$ cat config.mk
export PLATFORM = asap7
export DESIGN_NAME = call_request_dispatcher
export DESIGN_NICKNAME = d
export VERILOG_FILES = /design/src/rtl/call_request_dispatcher_pkg.sv /design/src/rtl/call_request_dispatcher_debounce.sv /design/src/rtl/call_request_dispatcher.sv
export SDC_FILE = /design/constraint.sdc
export NUM_CORES = 1
export LEC_CHECK = 0
export ABC_AREA = 1
export BUFFER_PORTS_ARGS = -buffer_cell BUFx2_ASAP7_75t_R
export CORE_AREA = 1 1 14.5 14.7
export CORNER = BC
export DETAILED_ROUTE_END_ITERATION = 12
export DIE_AREA = 0 0 15.5 15.7
export GPL_TIMING_DRIVEN = 0
export SLEW_MARGIN = 5
export SYNTH_ARGS = -nofsm -noshare
export SYNTH_HDL_FRONTEND = slang
export SYNTH_SLANG_ARGS = --single-unit
$ cat constraint.sdc
# times in ps, capacitances in fF
create_clock -name clk -period 265 [get_ports clk]
set_clock_uncertainty 10 [all_clocks]
set_input_delay 26.5 -clock clk [delete_from_list [all_inputs] [get_ports clk]]
set_output_delay 26.5 -clock clk [all_outputs]
set_load 3 [all_outputs]
$ cat src/rtl/call_request_dispatcher_pkg.sv
// Shared types and constants for the hall-call dispatcher and the car controllers.
package call_request_dispatcher_pkg;

    localparam int FLOOR_W    = 3;
    localparam int WEIGHT_W   = 11;
    localparam int NUM_FLOORS = 7;

    // Floor 0 is never a legal destination; car controllers treat it as "no floor".
    localparam logic [FLOOR_W-1:0] FLOOR_INVALID = '0;

    typedef enum logic [1:0] {
        IDLE,
        ISSUE,
        WAIT
    } state_t;

    // Round-robin pick: first set bit searching upward from last+1, wrapping 7 -> 1.
    function automatic logic [FLOOR_W-1:0] next_floor(
        input logic [NUM_FLOORS:0] pend,
        input logic [FLOOR_W-1:0]  last
    );
        logic [FLOOR_W-1:0] pick;
        logic [FLOOR_W-1:0] cand;
        pick = FLOOR_INVALID;
        for (int i = NUM_FLOORS; i >= 1; i--) begin
            cand = FLOOR_W'((int'(last) + i - 1) % NUM_FLOORS + 1);
            if (pend[cand]) begin
                pick = cand;
            end
        end
        return pick;
    endfunction

endpackage

$ cat src/rtl/call_request_dispatcher_debounce.sv
// Per-floor button debouncer: one-cycle accept pulse once the button has been
// high for DEBOUNCE_CYCLES consecutive cycles; re-arms only after release.
module call_debounce #(
    parameter int DEBOUNCE_CYCLES = 4
) (
    input  logic clk,
    input  logic rst,
    input  logic btn,
    output logic accept
);

    localparam int               CNT_W   = $clog2(DEBOUNCE_CYCLES) + 1;
    localparam logic [CNT_W-1:0] CNT_MAX = CNT_W'(DEBOUNCE_CYCLES);

    logic [CNT_W-1:0] cnt_reg;

    // The counter saturates, so the pulse fires only on the step into CNT_MAX.
    always_ff @(posedge clk or posedge rst) begin
        if (rst) begin
            cnt_reg <= '0;
            accept  <= 1'b0;
        end else begin
            accept <= btn && (cnt_reg == CNT_MAX - 1'b1);
            if (!btn) begin
                cnt_reg <= '0;
            end else if (cnt_reg != CNT_MAX) begin
                cnt_reg <= cnt_reg + 1'b1;
            end
        end
    end

endmodule

$ cat src/rtl/call_request_dispatcher.sv
// Latches debounced hall calls and issues them round-robin to the car controller,
// re-issuing on timeout and abandoning a floor after MAX_RETRY re-issues.
module call_request_dispatcher
    import call_request_dispatcher_pkg::*;
#(
    parameter int DEBOUNCE_CYCLES = 4,
    parameter int TIMEOUT_CYCLES  = 64,
    parameter int MAX_RETRY       = 3
) (
    input  logic                clk,
    input  logic                rst,
    input  logic [7:0]          call_btn,
    input  logic [WEIGHT_W-1:0] weight_in,
    output logic [FLOOR_W-1:0]  req_floor,
    output logic [WEIGHT_W-1:0] req_weight,
    output logic                req_valid,
    input  logic                req_ready,
    input  logic                served,
    input  logic [FLOOR_W-1:0]  served_floor,
    output logic [7:0]          pending,
    output logic                dropped,
    output logic                busy
);

    localparam int               TO_W    = $clog2(TIMEOUT_CYCLES) + 1;
    localparam int               RT_W    = $clog2(MAX_RETRY) + 1;
    localparam logic [TO_W-1:0]  TO_LAST = TO_W'(TIMEOUT_CYCLES - 1);
    localparam logic [RT_W-1:0]  RT_MAX  = RT_W'(MAX_RETRY);

    state_t               state_reg;
    logic [7:0]           pending_reg;
    logic [NUM_FLOORS:0]  accept;
    logic [FLOOR_W-1:0]   last_floor_reg;
    logic [TO_W-1:0]      timeout_reg;
    logic [RT_W-1:0]      retry_reg;
    logic [7:0]           clr_mask;
    logic                 served_hit_req;
    logic                 drop_now;

    assign accept[0] = 1'b0;

    genvar gi;
    generate
        for (gi = 1; gi <= NUM_FLOORS; gi++) begin : g_floor
            call_debounce #(
                .DEBOUNCE_CYCLES(DEBOUNCE_CYCLES)
            ) u_debounce (
                .clk    (clk),
                .rst    (rst),
                .btn    (call_btn[gi]),
                .accept (accept[gi])
            );
        end
    endgenerate

    assign served_hit_req = served && (served_floor == req_floor);
    assign drop_now = (state_reg == WAIT) && !served_hit_req &&
                      (timeout_reg == TO_LAST) && (retry_reg >= RT_MAX);

    always_comb begin
        clr_mask = '0;
        if (served && served_floor != FLOOR_INVALID) begin
            clr_mask[served_floor] = 1'b1;
        end
        if (drop_now) begin
            clr_mask[req_floor] = 1'b1;
        end
    end

    // Clears take priority over a press accepted in the same cycle.
    always_ff @(posedge clk or posedge rst) begin
        if (rst) begin
            pending_reg <= '0;
        end else begin
            pending_reg <= (pending_reg | accept) & ~clr_mask;
        end
    end

    always_ff @(posedge clk or posedge rst) begin
        if (rst) begin
            state_reg      <= IDLE;
            req_floor      <= FLOOR_INVALID;
            req_weight     <= '0;
            req_valid      <= 1'b0;
            dropped        <= 1'b0;
            last_floor_reg <= FLOOR_W'(NUM_FLOORS);
            timeout_reg    <= '0;
            retry_reg      <= '0;
        end else begin
            dropped <= 1'b0;
            case (state_reg)
                IDLE: begin
                    if (|pending_reg) begin
                        state_reg  <= ISSUE;
                        req_floor  <= next_floor(pending_reg, last_floor_reg);
                        req_weight <= weight_in;
                        retry_reg  <= '0;
                        req_valid  <= 1'b1;
                    end
                end
                ISSUE: begin
                    // Withdraw if the floor was served (or cleared on the way in) before the handshake.
                    if (served_hit_req || !pending_reg[req_floor]) begin
                        req_valid <= 1'b0;
                        state_reg <= IDLE;
                    end else if (req_ready) begin
                        req_valid      <= 1'b0;
                        state_reg      <= WAIT;
                        last_floor_reg <= req_floor;
                        timeout_reg    <= '0;
                    end
                end
                WAIT: begin
                    if (served_hit_req) begin
                        state_reg <= IDLE;
                    end else if (timeout_reg == TO_LAST) begin
                        if (retry_reg < RT_MAX) begin
                            retry_reg  <= retry_reg + 1'b1;
                            state_reg  <= ISSUE;
                            req_valid  <= 1'b1;
                            req_weight <= weight_in;
                        end else begin
                            dropped   <= 1'b1;
                            state_reg <= IDLE;
                        end
                    end else begin
                        timeout_reg <= timeout_reg + 1'b1;
                    end
                end
                default: state_reg <= IDLE;
            endcase
        end
    end

    assign pending = pending_reg;
    assign busy    = (state_reg != IDLE);

endmodule

; Yosys cells after proc, flatten, opt, wreduce, memory -nomap -nowiden
; Cells that the tools add are included.
[word_totals]
regBits = 67
wordCells = 218
[op_classes]
add_sub_neg = 30
div = 7
n_lt_le_gt_ge = 13
n_eq_ne = 34
n_mux = 76
bitwise = 5
reduce_logical = 30
[ops]
columns = operator, n
row1 = "32-bit by 4-bit remainder unit with 32-bit output, second input constant", 7
row2 = 3-bit 2-to-1 mux, 25
row3 = 11-bit 2-to-1 mux, 4
row4 = "3-bit by 4-bit less-than comparator with 1-bit output, second input constant", 9
row5 = "4-bit by 1-bit subtractor with 5-bit output, second input constant", 7
row6 = 7-bit 2-to-1 mux, 4
row7 = "3-bit by 1-bit adder with 3-bit output, second input constant", 8
row8 = 1-bit binary-select mux with 3-bit select, 8
row9 = "3-bit inequality test, second input constant", 8
row10 = 11-bit case mux with 2 select lines, 1
row11 = "3-bit by 2-bit adder with 3-bit output, second input constant", 7
row12 = "3-bit by 2-bit == test with 1-bit output, second input constant", 7
row13 = 1-bit 2-to-1 mux, 21
row14 = "2-bit by 1-bit inequality test with 1-bit output, second input constant", 9
row15 = "3-bit by 3-bit adder with 4-bit output, second input constant", 4
row16 = 8-bit 2-to-1 mux, 2
row17 = 8-bit bitwise OR, 2
row18 = 1-bit logical AND, 14
row19 = 7-bit case mux with 2 select lines, 1
row20 = 2-bit 2-to-1 mux, 5
row21 = "2-bit inequality test, second input constant", 5
row22 = 5-bit AND reduction, 2
row23 = "3-bit by 2-bit adder with 4-bit output, second input constant", 2
row24 = 8-bit bitwise AND, 1
row25 = 25 further kinds, 32

; Logic depth before layout (Yosys ltp)
; Gate-level depths: netlist of run 1.
[depth]
word_depth = 13
mapped_depth = 15
depth_no_buf = 13

; Modules after synthesis
; A second synthesis of run 1 with hierarchy kept.
[unflattened]
cells_unflattened = 579
hier_area_um2 = 72.200
[by_module_without_submodules]
columns = mod, n_inst, cells_per_inst, area_per_inst_um2, seq_area_each_um2
row1 = call_request_dispatcher, 1, 432, 51.176, 14.784
row2 = call_debounce, 7, 21, 3.003, 1.516

; Worst setup path after synthesis of run 1
; OpenSTA, ideal clock, no wires.
[synth_timing]
kind = register -> register
startpoint = reg last_floor_reg[2]
endpoint = reg req_floor[0]
setup_time_ps = 15.0
arrival_ps = 234.9
required_time_ps = 240.0
slack_ps = 5.1
path_stages_with_launch = 14
n_path_buf = 1
period_less_slack_ps = 259.9
cell_sequence = DFFASRHQNx1 BUFx12f NAND2x2 XOR2x2 NOR2x1 OAI21x1 INVx2 NOR2x2 NOR2x1 NAND2x1 AOI21x1 OAI21x1 AOI21x1 OAI21x1
[synth_via]
elab_chain_cells = 13
[synth_lines]
columns = item, line_no
row1 = start: declaration, call_request_dispatcher.sv:33  ; logic [FLOOR_W-1:0] last_floor_reg;
row2 = start signal: assignment, call_request_dispatcher.sv:86  ; last_floor_reg <= FLOOR_W'(NUM_FLOORS);
row3 = start signal: assignment, call_request_dispatcher.sv:109  ; last_floor_reg <= req_floor;
row4 = 3-bit by 3-bit adder with 4-bit output, call_request_dispatcher_pkg.sv:26  ; cand = FLOOR_W'((int'(last) + i - 1) % NUM_FLOORS + 1);
row5 = 4-bit by 1-bit subtractor with 5-bit output, call_request_dispatcher_pkg.sv:26
row6 = 32-bit by 4-bit remainder unit with 32-bit output, call_request_dispatcher_pkg.sv:26
row7 = 3-bit by 2-bit adder with 3-bit output, call_request_dispatcher_pkg.sv:26
row8 = 1-bit binary-select mux with 3-bit select, call_request_dispatcher_pkg.sv:27  ; if (pend[cand]) begin
row9 = 1-bit 2-to-1 mux (implied by the code), call_request_dispatcher_pkg.sv:27
row10 = 3-bit 2-to-1 mux (6 in series), call_request_dispatcher_pkg.sv:27
row11 = 3-bit 2-to-1 mux *, call_request_dispatcher_pkg.sv:27
row12 = end signal: assignment, call_request_dispatcher.sv:95  ; req_floor <= next_floor(pending_reg, last_floor_reg);
row13 = end: declaration, call_request_dispatcher.sv:14  ; output logic [FLOOR_W-1:0] req_floor,
; Mark *: on every way between the ends. The rest lies on a longest branch, timed or not. The select of a mux whose other input is x is not followed.
; A chain may end at the register's enable or synchronous reset.

; Final worst setup path of run 1
[layout_timing]
startpoint = reg last_floor_reg[1]
endpoint = reg req_floor[0]
; Same word-level chain as after synthesis.

==> results of run 1 <==
[Yosys cell counts]
master,number
INVx1,79
OR5x1,1
BUFx12f,1
OR4x1,5
AOI221x1,3
AND3x1,29
OAI21x1,45
OA211x2,8
NOR2x2,3
XNOR2x2,6
BUFx6f,9
NAND2x2,4
XOR2x2,4
AND2x2,13
BUFx4f,1
INVx3,1
NOR3x1,3
OR2x2,1
NAND2x1,80
DFFASRHQNx1,67
AO32x1,4
TIEHIx1,1
AOI21x1,45
OA21x2,26
AOI211x1,2
NAND3x1,5
AND4x1,11
NOR2x1,52
INVx2,11
AO21x1,30
BUFx2,4
OAI22x1,1
BUFx3,7
[cell families after synthesis]
kind of cell / synth area share, %
simple gates: 27.1
compound gates: 25.6
buf+inv: 9.47
flops: 35.5
xor+xnor: 2.24
other cells: 0.0612
[final timing paths]
kind	startpoint	end	slack (ps)	cells past startpoint
min in group asynchronous	rst	req_weight[5]$_DFFE_PP0P_	11	4
max reg2reg	last_floor_reg[1]$_DFFE_PP1P_	req_floor[0]$_DFFE_PP0P_	2	14
max	last_floor_reg[1]$_DFFE_PP1P_	req_floor[0]$_DFFE_PP0P_	2	14
min reg2reg	g_floor[5].u_debounce.accept$_DFF_PP0_	pending[5]$_DFF_PP0_	29	1
min	call_btn[2]	g_floor[2].u_debounce.cnt_reg[1]$_DFFE_PP0P_	4	4
max in group asynchronous	rst	g_floor[7].u_debounce.cnt_reg[2]$_DFFE_PP0P_	170	5
[final cells by class]
type,instances,area [sq um]
Buffer,22,2.70
Clock buffer,12,1.46
Tap cell,100,2.92
Fill cell,980,91.5
Inverter,91,4.29
Sequential cell,67,25.4
Clock inverter,3,0.248
Timing Repair Buffer,128,10.4
Multi-Input combinational cell,381,39.7
Tie cell,67,2.93
[stage by stage]
step	total power (W)	util [%]	hold WS [ps]	worst slack, ps
after floorplan	0.00244	-	15.8	5.11
after global routing	0.00338	49.6	2.67	-6.62
after global placement	0.00270	44.5	29.8	-16.1
final	0.00325	49.6	4.38	1.76
after CTS	0.00313	48.2	0.468	-0.482
after detailed placement	0.00272	44.7	29.9	-13.8
[placed cells by master (no fill, tap or decap), types with 5 or more instances in the layout]
cell,Yosys,routed
BUFx2,4,96
NOR2x2,3,5
TIEHIx1,1,67
NOR2x1,52,50
OA21x2,26,26
OR4x1,5,5
AND4x1,11,11
INVx2,11,17
AO21x1,30,30
INVx1,79,72
BUFx4,0,10
BUFx6f,9,15
DFFASRHQNx1,67,67
AND3x1,29,29
OA211x2,8,8
NAND2x2,4,10
OAI21x1,45,45
NAND2x1,80,74
AOI21x1,45,45
NAND3x1,5,5
AND2x2,13,13
XNOR2x2,6,6
BUFx3,7,35
[per-layer routing]
metal,wire length (um),track usage [%],share of wire [%]
M6,0,0,0
M4,122,2.24,7.9
M2,591,17.4,38
M3,794,16.0,51
M7,0,0,0
M5,36,1.96,2.3
[where the power goes]
group | internal, W | total (W) | leakage, nW | switching, W
clock | 0.000143 | 0.000280 | 1.36 | 0.000137
combinational | 0.00102 | 0.00247 | 38.6 | 0.00145
sequential | 0.000432 | 0.000500 | 7.41 | 0.0000678
total | 0.00159 | 0.00325 | 47.4 | 0.00166
[worst min-delay path, cell delays in order]
cell,delay (ps)
BUFx2,10
BUFx2,13
BUFx2,14
AND3x1,11
[what timing repair did]
item                                    CTS  global route
gates cloned                              0             1
setup buffers                            14            20
hold buffers                             41             2
resized for setup                         5            14
pin swaps                                 4            27
endpoints found under the hold margin    66             2
endpoints found under the setup margin   20            15
==> impl_metrics.env, run 1 <==
export IMPL_n_antenna_cell=0
export IMPL_fin_crit_ps=263
export IMPL_finalSetupViolations=0
export IMPL_relSlewSlack_pct=70.2
export IMPL_grt_pass1_vias=5074
export IMPL_seq_area_frac_synth_pct=35.5
export IMPL_largest_register_ffs=21
export IMPL_final_cells=871
export IMPL_maxCapViolations=0
export IMPL_critPathKind="reg -> reg"
export IMPL_place_gp_congestion=0.546
export IMPL_tightest_slew_ps=95.4
export IMPL_setup_worst_path_start_class="flop"
export IMPL_cp_slowest_cell="DFFASRHQNx1"
export IMPL_dp_cells=778
export IMPL_grt_total_usage_pct=7.74
export IMPL_start_util_pct=39.4
export IMPL_drv_slew=0
export IMPL_max_freq_mhz=3800
export IMPL_worstPathMaxFanout=8
export IMPL_placed_area_sq_um=81.2
export IMPL_cp_arrival_ps=286
export IMPL_wl_per_cell_um=1.77
export IMPL_vias=5590
export IMPL_clock_sink_count=67
export IMPL_synthCells=562
export IMPL_synth_top_cell_by_area="DFFASRHQNx1"
export IMPL_slowest_delay_ps=43
export IMPL_dpl_hpwl_um=1130
export IMPL_cellPowerDensity_nw_per_um2=36100
export IMPL_clk_latency_ps=47
export IMPL_syn2layout_area_growth_pct=26.0
export IMPL_crit_family="simple AND/OR/NAND/NOR gates"
export IMPL_clk_path_buf_depth=2
export IMPL_viasPerCell=6.42
export IMPL_hold_viol=0
export IMPL_leakagePower_nw=47.4
export IMPL_syn_area_sq_um=71.5
export IMPL_num_rows=50
export IMPL_fin_area_sq_um=90.0
export IMPL_yosysWarnings=1
export IMPL_synth_top_area_share_pct=35.5
export IMPL_drt_total_wl_um=1550
export IMPL_outcome="finished, final reports clean"
export IMPL_root_buffer="BUFx4"
export IMPL_fin_setup_tns_ps=0
export IMPL_fp_dieArea_sq_um=243
export IMPL_drc_errors=0
export IMPL_hold_path_class="in -> reg"
export IMPL_synth_top_cells_by_area="DFFASRHQNx1 36%, NAND2x1 9.8%, AOI21x1 7.3%, OAI21x1 7.3%, NOR2x1 6.4%"
export IMPL_first_pass_iters=4
export IMPL_grt_first_pass_wirelength_um=2430
export IMPL_grt_max_degree=43
export IMPL_end_kind="flop"
export IMPL_drtAntennaViolNets=0
export IMPL_portBuffers=49
export IMPL_critical_path_required_ps=288
export IMPL_ys_types=33
export IMPL_rsz0062_at_grt="true"
export IMPL_die_height_um=15.7
export IMPL_syn_area_per_cell_sq_um=0.127
export IMPL_cts_made_buffers=9
export IMPL_core_sq_um=182
export IMPL_overflow=0
export IMPL_h_tree_depth=3
export IMPL_synth_seq_cells=67
export IMPL_crit_buf_inv=3
export IMPL_initialDrtViolationCount=91
export IMPL_ir_drop_mv=8.63
export IMPL_num_io_pins=51
export IMPL_period_share_pct=99.3
export IMPL_cts_tree="done"
export IMPL_die_x_um=15.5
export IMPL_nNetsFinal=793
export IMPL_drive_above_1_share_pct=33.3
export IMPL_clkTransAtPathRegs_ps=17
export IMPL_crit_chain="BUFx6f, NOR2x2, INVx3, NAND2x2, NAND2x2, INVx2, NAND2x1, AND3x1, OAI21x1, NAND2x2, AOI21x1, OAI21x1, AOI21x1, OAI21x1"
Note: power is estimated with default switching activity, not from simulation.
==> inputs of run 2 (changes only) <==
Clock period 265 ps to 320 ps, I/O delays scaled along.
==> run 2 against run 1 <==
- die area unchanged
- sequential share of layout area up 1.4 points
- final cell count down 4.2%
- total power down 23%
- maximum frequency down 7.9%
- sequential power down 15%
- critical path depth down 1
- register-to-register slack better by 33 ps
- non-clock buffer count down 37
- via count down 4.0%
- routed wire length down 3.4%
==> impl_metrics.env, run 2 (synthesized netlist as in run 1, its figures left out) <==
export IMPL_p_comb_share_pct=73.6
export IMPL_internal_power_w=0.00118
export IMPL_drv_slew=0
export IMPL_layout_commonest_cell="BUFx2"
export IMPL_viasPerCell=6.43
export IMPL_leakagePower_nw=42.9
export IMPL_final_cell_mix="95 x BUFx2, 80 x NAND2x1, 78 x INVx1"
export IMPL_num_rows=50
export IMPL_clock_sink_count=67
export IMPL_p_sw_share_pct=52.7
export IMPL_fp_dieArea_sq_um=243
export IMPL_power_frac_seq_pct=17.1
export IMPL_start_util_pct=39.4
export IMPL_dpl_hpwl_um=1130
export IMPL_startpoint="last_floor_reg[2]$_DFFE_PP1P_"
export IMPL_rr_startpoint="last_floor_reg[2]$_DFFE_PP1P_"
export IMPL_die_x_um=15.5
export IMPL_clk_path_buf_depth=2
export IMPL_h_tree_depth=3
export IMPL_ir_drop_mv=6.66
export IMPL_place_gp_congestion=0.546
export IMPL_power_switching_w=0.00132
export IMPL_fin_area_sq_um=85.9
export IMPL_rsz0062_at_grt="false"
export IMPL_critPathKind="reg -> reg"
export IMPL_tightest_slew_ps=92.3
export IMPL_m3_usage_pct=15.5
export IMPL_n_antenna_cell=0
export IMPL_finalSetupViolations=0
export IMPL_critical_path_required_ps=342
export IMPL_use_m2_pct=17.3
export IMPL_largest_register_ffs=21
export IMPL_clkTransAtPathRegs_ps=16
export IMPL_cts_tree="done"
export IMPL_num_io_pins=51
export IMPL_drive_above_1_share_pct=28.1
export IMPL_grt_first_pass_wirelength_um=2410
export IMPL_fin_crit_ps=286
export IMPL_grt_max_degree=43
export IMPL_drtAntennaViolNets=0
export IMPL_hold_start="served_floor[0]"
export IMPL_first_pass_iters=2
export IMPL_hold_viol=0
export IMPL_fin_setup_tns_ps=0
export IMPL_core_sq_um=182
export IMPL_cts_resized=0
export IMPL_period_share_pct=89.3
export IMPL_cellPowerDensity_nw_per_um2=29100
export IMPL_die_height_um=15.7
export IMPL_power_w=0.00250
export IMPL_nNetsFinal=756
export IMPL_wl_per_cell_um=1.79
export IMPL_end_kind="flop"
export IMPL_gr_usage_m4_pct=2.41
export IMPL_drt_total_wl_um=1490
export IMPL_vias=5366
export IMPL_max_freq_mhz=3500
export IMPL_setup_worst_path_start_class="flop"
export IMPL_drc_errors=0
export IMPL_clk_latency_ps=47
export IMPL_maxCapViolations=0
export IMPL_cp_arrival_ps=308
export IMPL_cts_made_buffers=9
export IMPL_grt_total_usage_pct=7.65
export IMPL_grt_pass1_vias=4982
export IMPL_syn2layout_area_growth_pct=20.2
export IMPL_overflow=0
export IMPL_clockPowerShare_pct=9.3
export IMPL_root_buffer="BUFx4"
export IMPL_initialDrtViolationCount=85
export IMPL_worstPathMaxFanout=10
export IMPL_relSlewSlack_pct=71.1
export IMPL_placed_area_sq_um=81.2
export IMPL_outcome="finished, final reports clean"
export IMPL_hold_path_class="in -> reg"
export IMPL_busiest_layer="M2"
export IMPL_fin_util_pct=47.3
export IMPL_portBuffers=49
==> run 2: cell count changes in the layout (fill, tap and decap cells not counted), moves of 5 or more <==
cell / previous run / this run
NAND2x2: 10 / 4
BUFx3: 35 / 7
BUFx6f: 15 / 9
INVx2: 17 / 12
NAND2x1: 74 / 80
INVx1: 72 / 78
==> run 2: critical path, cell delays in order (launching register included) <==
cell,delay (ps)
DFFASRHQNx1,61
BUFx12f,23
NAND2x2,19
XOR2x2,39
NOR2x1,12
OAI21x1,18
INVx2,10
NOR2x2,10
NOR2x1,9
NAND2x1,13
AOI21x1,12
OAI21x1,11
AOI21x1,9
OAI21x1,10
==> run 2: area by class of cell <==
cell class,instances,area [sq um]
Fill cell,975,95.7
Multi-Input combinational cell,381,39.2
Sequential cell,67,25.4
Timing Repair Buffer,91,6.88
Inverter,91,4.18
Tie cell,67,2.93
Tap cell,100,2.92
Buffer,22,2.60
Clock buffer,12,1.46
Clock inverter,3,0.248
==> run 2: timing repair <==
item | in CTS | in global routing
hold endpoints to repair | 54 | 3
hold buffers | 38 | 3
setup buffers | 0 | 0
==> run 2: power groups by stage <==
stage / Sequential, W / Combinational, W / Clock (W)
after floorplan: 0.000425 / 0.00160 / 0
after global placement: 0.000433 / 0.00181 / 0
after detailed placement: 0.000433 / 0.00182 / 0
after CTS: 0.000426 / 0.00184 / 0.000237
after global routing: 0.000431 / 0.00192 / 0.000246
final: 0.000426 / 0.00184 / 0.000233
==> run 2: path summary, 6_finish.rpt <==
kind                       depth (start not counted)                                           end  slack (ps)
hold reg to reg                                    1                          pending[5]$_DFF_PP0_          29
setup reg to reg                                  13                      req_floor[0]$_DFFE_PP0P_          34
setup / recovery                                  13                      req_floor[0]$_DFFE_PP0P_          34
hold / removal                                     3                          pending[3]$_DFF_PP0_           2
max in group asynchronous                          4  g_floor[7].u_debounce.cnt_reg[2]$_DFFE_PP0P_         231
min in group asynchronous                          3                     req_weight[1]$_DFFE_PP0P_           5
==> run 2: per-stage QoR <==
| step | std cells | hold WS, ps | setup WS [ps] |
|---|---|---|---|
| after detailed placement | 778 | 29.9 | 41.2 |
| after CTS | 831 | 0.167 | 37.5 |
| after global placement | 777 | 29.8 | 38.9 |
| after floorplan | 628 | 21.3 | 60.1 |
| after global routing | 834 | 0.238 | 28.8 |
| final | 834 | 2.16 | 34.3 |
==> run 2: metal layers <==
layer | vias to the layer above | wire length, um
M1 | 2104 | -
M2 | 3027 | 596
M3 | 197 | 753
M4 | 38 | 107
M5 | 0 | 35
M6 | 0 | 0
M7 | - | 0
==> inputs of run 3 (changes only) <==
Settings changed: CORE_AREA 1 1 14.5 14.7 to 1 1 14.6 14.8, DIE_AREA 0 0 15.5 15.7 to 0 0 15.6 15.8, PLACE_DENSITY set to 0.67, SYNTH_HIERARCHICAL set to 1, SYNTH_MINIMUM_KEEP_SIZE set to 0.
==> run 3 against run 2 <==
- sequential share of layout area up 0.28 points
- maximum frequency rose by 2.1%
- largest cell class unchanged
- final cell count fell by 1.2%
==> impl_metrics.env, run 3 <==
export IMPL_final_cell_mix="88 x INVx1, 78 x BUFx2, 67 x DFFASRHQNx1, 67 x TIEHIx1, 60 x NOR2x1"
export IMPL_wl_per_cell_um=1.73
export IMPL_grt_max_degree=40
export IMPL_drv_slew=0
export IMPL_start_util_pct=39.5
export IMPL_fp_dieArea_sq_um=246
export IMPL_viasPerCell=6.29
export IMPL_outcome="finished, final reports clean"
export IMPL_syn_area_per_cell_sq_um=0.125
export IMPL_clock_sink_count=67
export IMPL_hold_viol=0
export IMPL_drc_errors=0
export IMPL_ys_types=33
export IMPL_synth_seq_cells=67
export IMPL_num_rows=50
export IMPL_grt_total_usage_pct=7.31
export IMPL_fin_crit_ps=280
export IMPL_cts_made_buffers=9
export IMPL_fin_setup_tns_ps=0
export IMPL_h_tree_depth=3
export IMPL_synth_top_area_share_pct=35.2
export IMPL_worstPathMaxFanout=10
export IMPL_cp_arrival_ps=305
export IMPL_ir_drop_mv=6.54
export IMPL_grt_first_pass_wirelength_um=2320
export IMPL_n_antenna_cell=0
export IMPL_hold_ws_ps=6.64
export IMPL_fin_area_sq_um=85.0
export IMPL_critical_path_required_ps=345
export IMPL_startpoint="last_floor_reg[0]$_DFFE_PP1P_"
export IMPL_cts_setup_buffers=0
export IMPL_num_io_pins=51
export IMPL_dpl_hpwl_um=1140
export IMPL_setup_worst_path_start_class="flop"
export IMPL_crit_family="compound AO/OA/AOI/OAI gates"
export IMPL_portBuffers=49
export IMPL_rr_startpoint="last_floor_reg[0]$_DFFE_PP1P_"
export IMPL_crit_chain="BUFx6f, INVx1, NOR2x1, AOI21x1, INVx2, NOR2x1, NOR2x1, NOR2x2, INVx2, AO21x1, AOI21x1, OAI21x1, AOI21x1"
export IMPL_slowest_delay_ps=54
export IMPL_drive_above_1_share_pct=32.7
export IMPL_leakagePower_nw=42.8
export IMPL_dp_cells=787
export IMPL_core_sq_um=183
export IMPL_largest_register_ffs=21
export IMPL_placed_area_sq_um=81.3
export IMPL_cp_slowest_cell="DFFASRHQNx1"
export IMPL_overflow=0
export IMPL_synthArstFlopShare_pct=100
export IMPL_hold_path_class="in -> reg"
export IMPL_syn_area_sq_um=72.2
export IMPL_drt_total_wl_um=1420
export IMPL_first_pass_iters=2
export IMPL_final_cells=824
export IMPL_crit_buf_inv=4
export IMPL_rsz0062_at_grt="false"
export IMPL_initialDrtViolationCount=45
export IMPL_netlist_top_cells_count="88 x INVx1, 67 x DFFASRHQNx1, 60 x NOR2x1, 55 x AO21x1"
export IMPL_cts_resized=0
export IMPL_vias=5186
export IMPL_yosysWarnings=39
export IMPL_die_x_um=15.6
export IMPL_synth_top_cells_by_area="DFFASRHQNx1 35%, NOR2x1 7.3%, AO21x1 6.7%, NAND2x2 5.5%, INVx1 5.3%"
export IMPL_clkTransAtPathRegs_ps=17
export IMPL_synth_top_cell_by_area="DFFASRHQNx1"
export IMPL_cts_tree="done"
export IMPL_synth_flop_cell="DFFASRHQNx1"
export IMPL_layout_commonest_cell="INVx1"
export IMPL_period_share_pct=87.4
export IMPL_hold_start="weight_in[1]"
export IMPL_synth_most_common_cell="INVx1"
export IMPL_seq_area_frac_synth_pct=35.2
export IMPL_synthCells=579
export IMPL_end_kind="flop"
export IMPL_critPathKind="reg -> reg"
export IMPL_root_buffer="BUFx4"
export IMPL_maxCapViolations=0
export IMPL_grt_pass1_vias=4970
export IMPL_die_height_um=15.8
export IMPL_syn2layout_area_growth_pct=17.8
export IMPL_place_gp_congestion=0.592
export IMPL_cellPowerDensity_nw_per_um2=29900
export IMPL_finalSetupViolations=0
export IMPL_clk_path_buf_depth=2
export IMPL_drtAntennaViolNets=0
export IMPL_clk_latency_ps=47
export IMPL_tightest_slew_ps=256
export IMPL_nNetsFinal=745
export IMPL_max_freq_mhz=3570
export IMPL_relSlewSlack_pct=20.1
export IMPL_ctsHoldBuffers=21
==> run 3: cell type report <==
type,instances,area [sq um]
tie cells,67,2.93
clock buffers,15,2.16
multi-input cells,363,38.5
flip-flops and latches,67,25.4
plain buffers,21,2.08
clock inverters,1,0.0875
repair buffers,70,5.10
fillers,932,97.9
inverters,120,5.86
well taps,100,2.92
==> run 3: where the power goes <==
group | internal (W) | switching (W) | total [W]
sequential | 0.000359 | 0.0000438 | 0.000403
combinational | 0.000722 | 0.00113 | 0.00185
clock | 0.000177 | 0.000113 | 0.000290
total | 0.00126 | 0.00129 | 0.00255
==> run 3: kinds of logic (layout without fill, tap and decap cells) <==
| logic type | count (synthesis) | after routing | synth area share (%) |
|---|---|---|---|
| AOI/OAI and AO/OA | 150 | 150 | 22.6 |
| xor gates and xnor gates | 7 | 7 | 1.58 |
| buffers and inverters | 141 | 227 | 11.0 |
| DFF | 67 | 67 | 35.2 |
| other | 8 | 67 | 0.485 |
| and+or+nand+nor | 206 | 206 | 29.1 |
==> run 3: tightest hold or removal path, delay by kind of cell <==
kind	cells	cell delay, ps
compound gates	1	12
simple gates	1	10
buf+inv	2	22
==> run 3: layer usage <==
metal	up-vias	part of all wire [%]	wire length, um	GRT usage [%]
M5	0	2.7	39	1.72
M6	0	0	0	0
M2	2846	37	524	16.2
M7	-	0	0	0
M4	52	9.5	135	2.97
M1	2034	-	-	-
M3	254	51	723	14.8
==> run 3: stage by stage <==
| stage | setup slack (ps) | util, % | power (W) |
|---|---|---|---|
| after global routing | 29.3 | 46.5 | 0.00264 |
| after detailed placement | 43.5 | 44.4 | 0.00225 |
| after global placement | 45.3 | 44.4 | 0.00223 |
| final | 40.2 | 46.5 | 0.00255 |
| after floorplan | 65.4 | - | 0.00203 |
| after CTS | 41.7 | 46.5 | 0.00255 |
==> run 3: worst paths after layout <==
| kind | depth (start not counted) | to | slack [ps] |
|---|---|---|---|
| hold reg to reg | 1 | timeout_reg[6]$_DFFE_PP0P_ | 28 |
| setup reg to reg | 13 | req_floor[0]$_DFFE_PP0P_ | 40 |
| hold / removal | 4 | req_weight[1]$_DFFE_PP0P_ | 7 |
| max in group asynchronous | 3 | last_floor_reg[1]$_DFFE_PP1P_ | 158 |
| setup / recovery | 13 | req_floor[0]$_DFFE_PP0P_ | 40 |
| min in group asynchronous | 4 | g_floor[4].u_debounce/cnt_reg[1]$_DFFE_PP0P_ | 10 |
